## src/rtl/uart_tx_engine.sv

```systemverilog
// UART transmit serializer draining a registered-output TX FIFO: one pop per frame,
// start bit, LSB-first data, optional parity, then one or two stop bits.
module uart_tx_engine #(
    parameter int unsigned CLKS_PER_BIT = 434,
    parameter int unsigned DWIDTH       = 8,
    parameter int unsigned PARITY_EN    = 0,
    parameter int unsigned PARITY_ODD   = 0,
    parameter int unsigned STOP_BITS    = 1
) (
    input  logic              clk,
    input  logic              reset,
    input  logic              tx_enable,
    input  logic              fifo_empty,
    input  logic [DWIDTH-1:0] fifo_data,
    output logic              fifo_rd_en,
    output logic              tx,
    output logic              busy,
    output logic              tx_done
);

    localparam int unsigned BW = (CLKS_PER_BIT > 1) ? $clog2(CLKS_PER_BIT) : 1;
    localparam int unsigned IW = $clog2(DWIDTH + 1);
    localparam logic [BW-1:0] BAUD_LAST = BW'(CLKS_PER_BIT - 1);
    localparam logic [IW-1:0] DATA_LAST = IW'(DWIDTH - 1);
    localparam logic [IW-1:0] STOP_LAST = IW'(STOP_BITS - 1);

    typedef enum logic [2:0] {
        S_IDLE,
        S_FETCH,
        S_LOAD,
        S_START,
        S_DATA,
        S_PARITY,
        S_STOP
    } state_t;

    state_t            state_q, state_d;
    logic [BW-1:0]     baud_q, baud_d;
    logic [IW-1:0]     idx_q, idx_d;
    logic [DWIDTH-1:0] shift_q, shift_d;
    logic              parity_q, parity_d;
    logic              tx_q, tx_d;
    logic              baud_last;

    assign baud_last = (baud_q == BAUD_LAST);

    always_ff @(posedge clk or posedge reset) begin
        if (reset) begin
            state_q  <= S_IDLE;
            baud_q   <= '0;
            idx_q    <= '0;
            shift_q  <= '0;
            parity_q <= 1'b0;
            tx_q     <= 1'b1;
        end else begin
            state_q  <= state_d;
            baud_q   <= baud_d;
            idx_q    <= idx_d;
            shift_q  <= shift_d;
            parity_q <= parity_d;
            tx_q     <= tx_d;
        end
    end

    always_comb begin
        state_d  = state_q;
        baud_d   = baud_q;
        idx_d    = idx_q;
        shift_d  = shift_q;
        parity_d = parity_q;
        tx_d     = 1'b1;

        case (state_q)
            S_IDLE: begin
                if (tx_enable && !fifo_empty) state_d = S_FETCH;
            end
            S_FETCH: state_d = S_LOAD;
            S_LOAD: begin
                shift_d  = fifo_data;
                parity_d = (^fifo_data) ^ (PARITY_ODD != 0);
                baud_d   = '0;
                idx_d    = '0;
                state_d  = S_START;
            end
            S_START: begin
                if (baud_last) begin
                    baud_d  = '0;
                    idx_d   = '0;
                    state_d = S_DATA;
                end else begin
                    baud_d = baud_q + BW'(1);
                end
            end
            S_DATA: begin
                if (baud_last) begin
                    baud_d  = '0;
                    shift_d = shift_q >> 1;
                    if (idx_q == DATA_LAST) begin
                        idx_d   = '0;
                        state_d = (PARITY_EN != 0) ? S_PARITY : S_STOP;
                    end else begin
                        idx_d = idx_q + IW'(1);
                    end
                end else begin
                    baud_d = baud_q + BW'(1);
                end
            end
            S_PARITY: begin
                if (baud_last) begin
                    baud_d  = '0;
                    idx_d   = '0;
                    state_d = S_STOP;
                end else begin
                    baud_d = baud_q + BW'(1);
                end
            end
            S_STOP: begin
                if (baud_last) begin
                    baud_d = '0;
                    if (idx_q == STOP_LAST) begin
                        idx_d   = '0;
                        state_d = S_IDLE;
                    end else begin
                        idx_d = idx_q + IW'(1);
                    end
                end else begin
                    baud_d = baud_q + BW'(1);
                end
            end
            default: state_d = S_IDLE;
        endcase

        // tx is registered, so it is driven from the state being entered
        case (state_d)
            S_START:  tx_d = 1'b0;
            S_DATA:   tx_d = shift_d[0];
            S_PARITY: tx_d = parity_d;
            default:  tx_d = 1'b1;
        endcase
    end

    assign fifo_rd_en = (state_q == S_FETCH);
    assign busy       = (state_q != S_IDLE);
    assign tx_done    = (state_q == S_STOP) && baud_last && (idx_q == STOP_LAST);
    assign tx         = tx_q;

endmodule

```

## config.mk

```make
export PLATFORM = asap7
export DESIGN_NAME = uart_tx_engine
export DESIGN_NICKNAME = d
export VERILOG_FILES = /design/src/rtl/uart_tx_engine.sv
export SDC_FILE = /design/constraint.sdc
export NUM_CORES = 1
export LEC_CHECK = 0
export CORE_MARGIN = 1.2
export CORE_UTILIZATION = 68
export CORNER = BC
export DETAILED_ROUTE_END_ITERATION = 16
export DONT_BUFFER_PORTS = 1
export PLACE_DENSITY = 0.93
export SETUP_SLACK_MARGIN = 50.0
export SLEW_MARGIN = 20
export SYNTH_ARGS = -nofsm -noshare
export SYNTH_HDL_FRONTEND = slang
export SYNTH_SLANG_ARGS = --single-unit
```

## constraint.sdc

```tcl
# times in ps, capacitances in fF
create_clock -name clk -period 664 [get_ports clk]
set_input_delay 33.2 -clock clk [delete_from_list [all_inputs] [get_ports clk]]
set_output_delay 33.2 -clock clk [all_outputs]
set_load 10 [all_outputs]
```

---- After elaboration in Yosys (flattened, before gate mapping) ----
Cells that the tools add are included.
storage, ports and cells
  word-level logic and storage cells ...... 58
  flip-flop bits (word level) ............. 26
  output and inout port bits .............. 4
cells by class
  add/sub/neg operators ................... 2
  muxes and demuxes ....................... 20
  reductions and logical operators ........ 15
  eq/ne operators ......................... 14
operators with widths
  kind                                                  number
  2-to-1 mux 3 bit                                      7
  case mux 3 bit (7 select lines)                       1
  2-to-1 mux 4 bit                                      5
  case mux 9 bit (2 select lines)                       1
  case mux 4 bit (4 select lines)                       1
  case mux 8 bit (2 select lines)                       1
  equality test 3 bit (second input constant)           5
  adder 9 x 1 -> 9 bit (second input constant)          1
  equality test 3 x 2 -> 1 bit (second input constant)  3
  equality test 9 bit (second input constant)           1
  2-to-1 mux 9 bit                                      1
  2-to-1 mux 8 bit                                      1
  parity 8 bit                                          1
  adder 4 x 1 -> 4 bit (second input constant)          1
  equality test 4 x 3 -> 1 bit (second input constant)  1
  logical NOT 4 bit                                     1
  inequality test 2 bit (second input constant)         2
  AND reduction 4 bit                                   1
  nonzero test 2 bit                                    2
  nonzero test 4 bit                                    1
  OR reduction 4 bit                                    1
  equality test 3 x 1 -> 1 bit (second input constant)  1
  logical AND 1 bit                                     3
  logical NOT 3 bit                                     1
  7 further kinds                                       7

---- Longest topological paths before layout ----
Gate-level depths: netlist of run 1.
  depth after elaboration ................. 6
  depth in mapped cells ................... 9

---- Least setup slack after synthesis of run 1 ----
OpenSTA, ideal clock, no wires.
  path kind ............................... flip-flop to flip-flop
  start point ............................. register baud_q[2]
  end point ............................... register baud_q[8]
  data required time ...................... 648.7 ps
  path slack .............................. 443.0 ps
  arrival time ............................ 205.7 ps
  setup time .............................. 15.3 ps
  cell stages (with the launch flop) ...... 8
  path through ............................ DFFASRHQNx1 > OR3x2 > OR2x2 > BUFx6f > OR3x2 > OR3x1 > OR4x1 > OAI21x1
between the ends
  cells in the longest elaborated chain, start to end .. 3
ends and longest elaborated chain
  what                                                         line  source
  start, declared                                              38    logic [BW-1:0] baud_q, baud_d;
  start signal, assigned                                       57    baud_q <= baud_d;
  adder 9 x 1 -> 9 bit or equality test 9 bit (tied branches)  n/a
  2-to-1 mux 9 bit (*)                                         n/a
  case mux 9 bit (2 select lines) (*)                          73    case (state_q)
Every way passes the cells marked *; elsewhere a longest branch is shown, timed or not.
A chain may end at the register's enable or synchronous reset.

---- Final worst setup path of run 1 ----
  start point ............................. register state_q[2]
  end point ............................... output port tx_done
between the ends
  cells in the longest elaborated chain, start to end .. 3
ends and longest elaborated chain
  what                             line  source
  start, declared                  37    state_t state_q, state_d;
  start signal, assigned           56    state_q <= state_d;
  equality test 3 bit              144   assign tx_done = (state_q == S_STOP) && baud_last && (idx_q == STOP_LAST);
  logical AND 1 bit (2 in series)  144
  end, declared                    18    output logic tx_done
Every way passes these cells.

==> impl_metrics.csv, run 1 <==
group,metric,value,unit
run_status,status,"finished clean",
flow_run,maxCapViolations,0,
sta,skew,3.58,ps
placed_design,place.gp.congestion,0.515,
layout,layout.nets,231,
floorplan,start_util,0.716,
critical_path,cp_common_cell,"AND3x1",
detailed_routing,first_pass_iters,2,
detailed_routing,route.m3.wl,234,um
synth,ys_seq_area_frac,0.376,
floorplan,die_h,8.61,um
critical_path,cp.required,631,ps
sta,worst_pin_slew,162,ps
placed_design,dpl-instance-area,27.8,um2
clock_tree,cts_tree,"done",
min_path,min_from,"fifo_data[3]",
synth,yosysMostFrequentCell,"INVx1",
layout,antenna_cells,0,
synth,synth-seq-cells,26,
critical_path,worstSetupEndpointType,"primary output",
detailed_routing,wl_m2,148,um
placed_design,place_inst,257,
power_and_ir_drop,ir_worst_vdd,2270,uV
synth,synthFlopType,"DFFASRHQNx1",
synth,synth_top_area_share,0.376,
clock_tree,root_buffer,"BUFx2",
clock_tree,cts.repair.resized,0,
clock_tree,h-tree-depth,1,
detailed_routing,drtAntennaViolNets,0,
sta,slew_violations,0,
layout,layout.cells.non_filler,262,
synth,syn_area,26.2,um2
grt,grt_pass1_vias,1719,
synth,synth_cell_types,34,
power_and_ir_drop,power.leakage,13.9,nW
placed_design,port_buffers,0,
detailed_routing,wire_per_inst,1.77,um
floorplan,die-area,74.1,um2
synth,synth_common_cells,"28 x INVx1, 26 x DFFASRHQNx1, 19 x AO21x1",
sta,setup_viol,0,
synth,syn_avg_cell_area,0.134,um2
critical_path,worstSetupStartpointType,"flip-flop",
detailed_routing,viasPerCell,7.24,
detailed_routing,initialDrtViolationCount,74,
grt,grt_usage,0.0788,
critical_path,crit_slowest_cell,"DFFASRHQNx1",
layout,layout-drive-gt1-share,0.234,
floorplan,io_pins,16,
detailed_routing,vias,1896,
detailed_routing,wl_m4,60,um
synth,synth_area_leader_cell,"DFFASRHQNx1",
floorplan,die-width,8.61,um
layout,area_growth,7.68,%
sta,relSlewSlack,0.495,
detailed_routing,wirelength,463,um
critical_path,crit_arrival,288,ps
clock_tree,cts_buffers,3,
grt,globalRouteOverflowTotal,0,
clock_tree,insertion_delay,38,ps
sta,rsz0062_at_grt,"no",
sta,tns,0,ps
power_and_ir_drop,total_power,228,uW
sta,fmaxAchievable,3.12,GHz
floorplan,core_area,36.6,um2
power_and_ir_drop,power_density,8090,mW/mm2
clock_tree,clock_sinks,26,
critical_path,slowest_delay,100,ps
synth,syn_inst,196,
sta,finalCritPeriodShare,0.483,
layout,postLayoutCellArea,28.2,um2
floorplan,rows,22,
detailed_routing,drc,0,
synth,ys_warn_count,1,
sta,hold_viol_final,0,
critical_path,r2r-start,"state_q[2]",
clock_tree,clk_pin_slew_worst_paths,33,ps
critical_path,worstSetupPathType,"flip-flop to primary output",
synth,async_reset_ff_frac,1.00,
grt,grt_max_degree,27,
critical_path,crit_chain,"INVx2 > AND2x2 > AND3x1 > AND3x1",
min_path,hold_class,"input port to flip-flop",
critical_path,worstSetupStartpoint,"state_q[2]",
clock_tree,cts_buffer_depth,2,
sta,fin_crit,321,ps
synth,synthTopCellsByArea,"DFFASRHQNx1 38%, AO21x1 6.3%, INVx1 4.7%, OA21x2 4.7%, XNOR2x2 4.3%",
placed_design,dp_hpwl,359,um
grt,grt_pass1_wl,772,um
critical_path,crit_path_max_fanout,23,
==> kinds of logic (layout without fill, tap and decap cells) <==
family,Yosys count,after routing,synth area share
AO/OA/AOI/OAI,62,62,0.268
other,1,26,0.00167
XOR/XNOR,9,9,0.0551
flip-flops,26,26,0.376
AND/OR/NAND/NOR,60,60,0.220
buffers and inverters,38,35,0.0790
==> critical path: cells and delay by family, from the launching register on <==
kind | cells | cell delay [ps]
buf+inv | 1 | 40
flops | 1 | 100
simple gates | 3 | 104
==> through the flow <==
step	util	setup slack [ps]	hold slack, ps
global placement	0.762	395	38.6
detailed placement	0.762	391	38.6
finish	0.772	343	4.70
floorplan	-	443	38.1
global route	0.772	335	2.61
CTS	0.772	346	4.16
==> what timing repair did <==
| item | in CTS | in global routing |
|---|---|---|
| setup endpoints to repair | 0 | 0 |
| hold buffers | 1 | 0 |
| setup buffers | 0 | 0 |
| endpoints found under the hold margin | 1 | 0 |
==> placed cells by master (no fill, tap or decap), types with 5 or more instances in the layout <==
cell          n
OR3x1         9
AO21x1       19
INVx1        28
AND4x1        5
DFFASRHQNx1  26
OR2x2         6
TIEHIx1      26
XNOR2x2       7
AO32x1        8
NAND2x1      11
AND3x1       11
OA21x2       12
OAI21x1       8
AOI21x1       5
==> routing by layer <==
metal / vias to the layer above / track usage / share of wire
M1: 705 / - / -
M5: 0 / 0.0284 / 0.041
M6: 0 / 0 / 0
M7: - / 0 / 0
M2: 1008 / 0.173 / 0.32
M4: 19 / 0.0191 / 0.13
M3: 164 / 0.161 / 0.51
==> path summary, 6_finish.rpt <==
path	end	slack, ps	cells after the start
hold reg to reg	baud_q[8]	42	1
setup / recovery	tx_done	343	4
max in group asynchronous	tx	587	1
setup reg to reg	tx	385	6
min in group asynchronous	idx_q[1]	19	1
hold / removal	shift_q[3]	5	2
==> power by group <==
part           leakage [nW]  total (mW)  internal, mW  switching (mW)
Clock                 0.179      0.0255       0.00713          0.0184
Combinational          10.8       0.107        0.0537          0.0530
Sequential             2.88      0.0960        0.0768          0.0192
==> state kept, by name, summed over array words and instances, names as in the netlist <==
register	cells
tx	1
baud_q	9
parity_q	1
state_q	3
shift_q	8
idx_q	4
==> final cells by class <==
class                           instances  area, um2
Fill cell                             164       8.35
Tap cell                               44       1.28
Multi-Input combinational cell        131       14.2
Clock buffer                            3      0.219
Clock inverter                          1     0.0729
Timing Repair Buffer                    1     0.0729
Tie cell                               26       1.14
Sequential cell                        26       9.86
Inverter                               30       1.34
Note: power is estimated with default switching activity, not from simulation.
==> inputs of run 2 (changes only) <==
--- a/config.mk
+++ b/config.mk
@@ -5,12 +5,13 @@
 export SDC_FILE = /design/constraint.sdc
 export NUM_CORES = 1
 export LEC_CHECK = 0
+export ABC_AREA = 1
 export CORE_MARGIN = 1.2
-export CORE_UTILIZATION = 68
+export CORE_UTILIZATION = 62
 export CORNER = BC
 export DETAILED_ROUTE_END_ITERATION = 16
 export DONT_BUFFER_PORTS = 1
-export PLACE_DENSITY = 0.93
+export PLACE_DENSITY = 0.86
 export SETUP_SLACK_MARGIN = 50.0
 export SLEW_MARGIN = 20
 export SYNTH_ARGS = -nofsm -noshare
==> constraint.sdc (replaced) <==
# times in ps, capacitances in fF
create_clock -name clk -period 315 [get_ports clk]
set_input_delay 15.75 -clock clk [delete_from_list [all_inputs] [get_ports clk]]
set_output_delay 15.75 -clock clk [all_outputs]
set_load 10 [all_outputs]
==> run 2 against run 1 <==
Net effect:
- final cell count up 2.3%
- clock skew up 0.16 ps
- first-iteration DRC count down 19%
- worst hold slack worse by 2.1 ps
- critical endpoint is now shift_q[4]
- global-route usage down 0.49 points
- non-clock buffer count up 19
- combinational power rose to 2.9 times the previous value
- via count down 12%
- critical path depth up 3
- area after synthesis down 7.0%
- sequential share of layout area down 0.16 points
==> impl_metrics.csv, run 2 <==
group,metric,value,unit
sta,slew_violations,0,
placed_design,dp_hpwl,328,um
clock_tree,root_buffer,"BUFx2",
floorplan,die_h,8.67,um
layout,post-route-util,0.768,
grt,grt_pass1_wl,729,um
critical_path,crit_chain,"INVx1 > NOR2x1 > INVx1 > OAI21x1 > INVx1 > AO221x1 > BUFx2",
sta,hold_viol_final,0,
sta,tns,0,ps
clock_tree,cts_buffer_depth,2,
floorplan,die-width,8.67,um
synth,syn_area,24.4,um2
critical_path,worstSetupPathType,"flip-flop to flip-flop",
clock_tree,cts.repair.resized,0,
grt,grt_max_degree,15,
clock_tree,cts_buffers,3,
power_and_ir_drop,pwr-share-seq,0.354,
layout,layout.nets,237,
sta,fmaxAchievable,4.22,GHz
layout,layout.cells.non_filler,268,
sta,setup_viol,0,
floorplan,io_pins,16,
critical_path,cp.required,341,ps
placed_design,dpl-instance-area,26.6,um2
layout,final_cell_mix,"35 x INVx1, 26 x DFFASRHQNx1, 26 x TIEHIx1, 22 x BUFx2, 20 x NOR2x1",
synth,ys_warn_count,1,
detailed_routing,vias,1667,
floorplan,rows,22,
synth,synth_fa_ha_area_frac,0,
synth,ys_seq_area_frac,0.404,
clock_tree,clock_sinks,26,
min_path,hold_class,"input port to asynchronous set/reset pin",
synth,async_reset_ff_frac,1.00,
critical_path,worstSetupEndpointType,"flip-flop",
critical_path,cp_common_cell,"INVx1",
synth,synth_compound_area_frac,0.197,
grt,grt_usage,0.0738,
synth,synthXorXnorAreaFrac,0.0592,
synth,synth_comb_area_leader,"simple AND/OR/NAND/NOR gates",
placed_design,place_inst,245,
detailed_routing,top_layer_used,"M5",
power_and_ir_drop,power.leakage,12.8,nW
sta,fin_hold_ws,2.56,ps
critical_path,path_buf_inv,4,
detailed_routing,drtAntennaViolNets,0,
critical_path,slowest_delay,79,ps
sta,relSlewSlack,0.748,
critical_path,crit_path_max_fanout,11,
layout,final_common_cell,"INVx1",
critical_path,crit_arrival,263,ps
clock_tree,h-tree-depth,1,
synth,synthFlopType,"DFFASRHQNx1",
synth,synth-simple-area-share,0.254,
floorplan,die-area,75.2,um2
power_and_ir_drop,p_int,307,uW
layout,area_growth,16.3,%
critical_path,worstSetupStartpointType,"flip-flop",
layout,antenna_cells,0,
placed_design,port_buffers,0,
critical_path,crit_slowest_cell,"DFFASRHQNx1",
power_and_ir_drop,clockPowerShare,0.111,
detailed_routing,wl_m2,133,um
power_and_ir_drop,swShare,0.463,
detailed_routing,initialDrtViolationCount,60,
flow_run,maxCapViolations,0,
synth,synth-seq-cells,26,
sta,setup_ws,77.8,ps
synth,syn_inst,178,
power_and_ir_drop,ir_worst_vdd,5860,uV
power_and_ir_drop,total_power,573,uW
detailed_routing,wirelength,431,um
clock_tree,postCtsSetupBuffers,0,
synth,yosysMostFrequentCell,"INVx1",
detailed_routing,route.m3.wl,239,um
floorplan,start_util,0.661,
synth,syn_avg_cell_area,0.137,um2
grt,grt_pass1_vias,1666,
detailed_routing,wire_per_inst,1.61,um
placed_design,place.gp.congestion,0.490,
clock_tree,clk_pin_slew_worst_paths,31,ps
critical_path,crit_family,"buffers and inverters",
detailed_routing,drc,0,
clock_tree,insertion_delay,37,ps
synth,synth_top_area_share,0.404,
sta,fin_crit,237,ps
sta,skew,3.74,ps
detailed_routing,first_pass_iters,4,
power_and_ir_drop,pwr-share-comb,0.535,
synth,synth_common_cells,"35 x INVx1, 26 x DFFASRHQNx1, 20 x NOR2x1",
layout,layout-drive-gt1-share,0.223,
synth,synthTopCellsByArea,"DFFASRHQNx1 40%, NOR2x1 7.2%, INVx1 6.3%, NAND2x1 5.4%, XOR2x2 5.3%",
power_and_ir_drop,power_density,20200,mW/mm2
grt,globalRouteOverflowTotal,0,
run_status,status,"finished clean",
detailed_routing,viasPerCell,6.22,
placed_design,pre_cts_ws,91.9,ps
power_and_ir_drop,net-switching-power,265,uW
layout,postLayoutCellArea,28.3,um2
sta,rsz0062_at_grt,"no",
sta,finalCritPeriodShare,0.753,
layout,reg.largest.list,"baud_q: 9 flops, shift_q: 8 flops, idx_q: 4 flops",
layout,regMostFlops,"baud_q",
sta,worst_pin_slew,80.6,ps
synth,synth_area_leader_cell,"DFFASRHQNx1",
detailed_routing,wl_m4,42,um
clock_tree,cts_tree,"done",
layout,largest_register_ffs,9,
synth,synth_cell_types,32,
floorplan,core_area,36.9,um2
==> run 2: final timing paths <==
check	from	end	slack [ps]	depth (start not counted)
hold reg to reg	shift_q[0]	shift_q[0]	38	1
max in group asynchronous	reset	tx	285	4
hold / removal	reset	shift_q[1]	3	4
min in group clk	fifo_data[5]	shift_q[5]	4	3
setup reg to reg	state_q[0]	shift_q[4]	78	7
setup / recovery	state_q[0]	shift_q[4]	78	7
==> run 2: final cells by class <==
cell class,count,area [um2]
tie cells,26,1.14
clock buffers,4,0.394
repair buffers,20,1.47
multi-input cells,110,12.4
fillers,174,8.54
flip-flops and latches,26,9.86
well taps,44,1.28
inverters,38,1.76
==> run 2: cells by family after synthesis <==
logic type             Yosys count
other                            1
AO/OA/AOI/OAI                   41
XOR/XNOR                         9
flip-flops                      26
AND/OR/NAND/NOR                 60
buffers and inverters           41
==> run 2: power by group through the flow <==
stage | Sequential (mW) | Clock [mW] | Combinational [mW]
final | 0.203 | 0.0637 | 0.306
after global routing | 0.206 | 0.0678 | 0.320
after CTS | 0.203 | 0.0646 | 0.303
after detailed placement | 0.206 | 0 | 0.274
after global placement | 0.204 | 0 | 0.269
after floorplan | 0.190 | 0 | 0.274
==> run 2: worst register-to-register path: stages, from the launching register on <==
cell	delay (ps)
DFFASRHQNx1	79
INVx1	36
NOR2x1	25
INVx1	16
OAI21x1	11
INVx1	21
AO221x1	23
BUFx2	14
==> run 2: what timing repair did <==
| action | 4_1_cts | 5_1_grt |
|---|---|---|
| endpoints found under the setup margin | 0 | 0 |
| hold buffers | 19 | 0 |
| endpoints found under the hold margin | 21 | 0 |
==> run 2: metal layers <==
metal	vias up	GRT usage
M1	646	-
M2	901	0.143
M3	107	0.171
M4	13	0.0188
M5	0	0.0223
M6	0	0
M7	-	0
==> inputs of run 3 (changes only) <==
==> constraint.sdc (replaced) <==
# times in ps, capacitances in fF
create_clock -name clk -period 228 [get_ports clk]
set_input_delay 11.4 -clock clk [delete_from_list [all_inputs] [get_ports clk]]
set_output_delay 11.4 -clock clk [all_outputs]
set_load 10 [all_outputs]
==> run 3 against run 2 <==
Net effect:
- die area is the same
- fmax grew 24%
- setup slack lost 41 ps
- sequential cell count is the same
- first-iteration DRC count shrank 6.7%
==> impl_metrics.csv, run 3 (synthesis results as in run 2) <==
group,metric,value,unit
clock_tree,clk_pin_slew_worst_paths,34,ps
clock_tree,root_buffer,"BUFx2",
power_and_ir_drop,power_density,27400,mW/mm2
sta,fin_hold_ws,2.70,ps
sta,fmaxAchievable,5.23,GHz
layout,layout.nets,278,
floorplan,core_area,36.9,um2
sta,finalCritPeriodShare,0.839,
power_and_ir_drop,ir_worst_vdd,8420,uV
clock_tree,cts_tree,"done",
clock_tree,insertion_delay,38,ps
detailed_routing,vias,2094,
sta,slew_violations,0,
sta,worst_pin_slew,65.2,ps
detailed_routing,initialDrtViolationCount,56,
floorplan,die-area,75.2,um2
clock_tree,cts_buffers,3,
grt,grt_max_degree,15,
placed_design,dp_hpwl,347,um
layout,reg.largest.list,"baud_q: 9 flops, shift_q: 8 flops, idx_q: 4 flops",
power_and_ir_drop,total_power,897,uW
clock_tree,clock_sinks,26,
layout,layout-drive-gt1-share,0.385,
layout,largest_register_ffs,9,
layout,area_growth,34.0,%
sta,skew,3.38,ps
critical_path,crit_path_max_fanout,5,
layout,regMostFlops,"baud_q",
run_status,status,"finished clean",
sta,hold_viol_final,0,
sta,relSlewSlack,0.796,
layout,post-route-util,0.886,
grt,globalRouteOverflowTotal,0,
placed_design,place.gp.congestion,0.492,
layout,layout.cells.non_filler,309,
detailed_routing,drtAntennaViolNets,0,
detailed_routing,drc,0,
sta,rsz0062_at_grt,"yes",
critical_path,worstSetupStartpointType,"flip-flop",
floorplan,start_util,0.661,
min_path,hold_class,"input port to flip-flop",
sta,tns,0,ps
detailed_routing,wirelength,656,um
detailed_routing,wire_per_inst,2.12,um
grt,grt_pass1_vias,1918,
layout,antenna_cells,0,
placed_design,place_inst,247,
floorplan,rows,22,
grt,grt_usage,0.0998,
critical_path,worstSetupPathType,"flip-flop to flip-flop",
detailed_routing,first_pass_iters,4,
grt,grt_pass1_wl,973,um
layout,final_cell_mix,"31 x INVx1, 31 x BUFx2, 29 x BUFx3, 26 x DFFASRHQNx1, 26 x TIEHIx1",
critical_path,crit_arrival,216,ps
clock_tree,cts_buffer_depth,2,
placed_design,port_buffers,0,
clock_tree,h-tree-depth,1,
critical_path,cp.required,253,ps
floorplan,die-width,8.67,um
detailed_routing,viasPerCell,6.78,
sta,setup_viol,0,
flow_run,maxCapViolations,0,
sta,fin_crit,191,ps
critical_path,worstSetupEndpointType,"flip-flop",
power_and_ir_drop,power.leakage,17.8,nW
floorplan,io_pins,16,
floorplan,die_h,8.67,um
run 3: cell types whose count changed in the layout (fill, tap and decap cells not counted), moves of 2 or more:
| cell | change |
|---|---|
| NAND2x2 | +2 |
| NAND2x1 | -2 |
| NOR2x2 | +3 |
| BUFx3 | +28 |
| BUFx6f | +3 |
| NOR2x1 | -2 |
| BUFx2 | +9 |
| INVx1 | -4 |
| INVx2 | +4 |
run 3: worst paths after layout:
kind / slack [ps] / depth (start not counted) / end / start
max in group asynchronous: 198 / 5 / shift_q[0] / reset
min in group asynchronous: 6 / 5 / tx / reset
hold reg to reg: 49 / 2 / parity_q / parity_q
setup / recovery: 37 / 7 / idx_q[3] / baud_q[6]
hold / removal: 3 / 3 / state_q[0] / fifo_empty
setup reg to reg: 37 / 7 / idx_q[3] / baud_q[6]
run 3: layer usage:
layer	GRT usage	wire, um	vias to the layer above
M4	0.0188	80	25
M3	0.238	368	219
M6	0	0	0
M1	-	-	728
M5	0.0207	19	0
M7	0	0	-
M2	0.198	187	1122
run 3: per-stage QoR:
step	setup slack, ps	cell area, um2
floorplan	36.6	25.5
global placement	37.1	26.8
detailed placement	30.6	26.8
CTS	43.8	31.6
global route	33.3	32.7
finish	36.8	32.7
run 3: cell type report:
cell class | instances | area [um2]
clock buffer | 4 | 0.394
fill | 113 | 4.21
tie | 26 | 1.14
timing repair buffer | 60 | 5.02
inverter | 38 | 1.82
sequential | 26 | 9.86
multi-input combinational | 111 | 13.2
tap | 44 | 1.28
run 3: power breakdown:
group / switching, mW / leakage, nW / internal (mW)
registers: 0.0428 / 2.83 / 0.217
logic: 0.319 / 14.7 / 0.226
clock network: 0.0545 / 0.283 / 0.0379
run 3: worst max-delay path: stages, from the launching register on:
cell and delay [ps]:
DFFASRHQNx1 51, BUFx3 18, NAND3x1 19, NOR3x2 20
NOR2x1 18, NOR2x1 18, NAND2x1 13, AO22x1 17
run 3: what timing repair did:
action	in CTS	in global routing
hold endpoints to repair	22	0
setup buffers	22	7
endpoints found under the setup margin	21	24
pin swaps	11	8
hold buffers	28	0
gates cloned	1	0
gates resized for setup	7	7
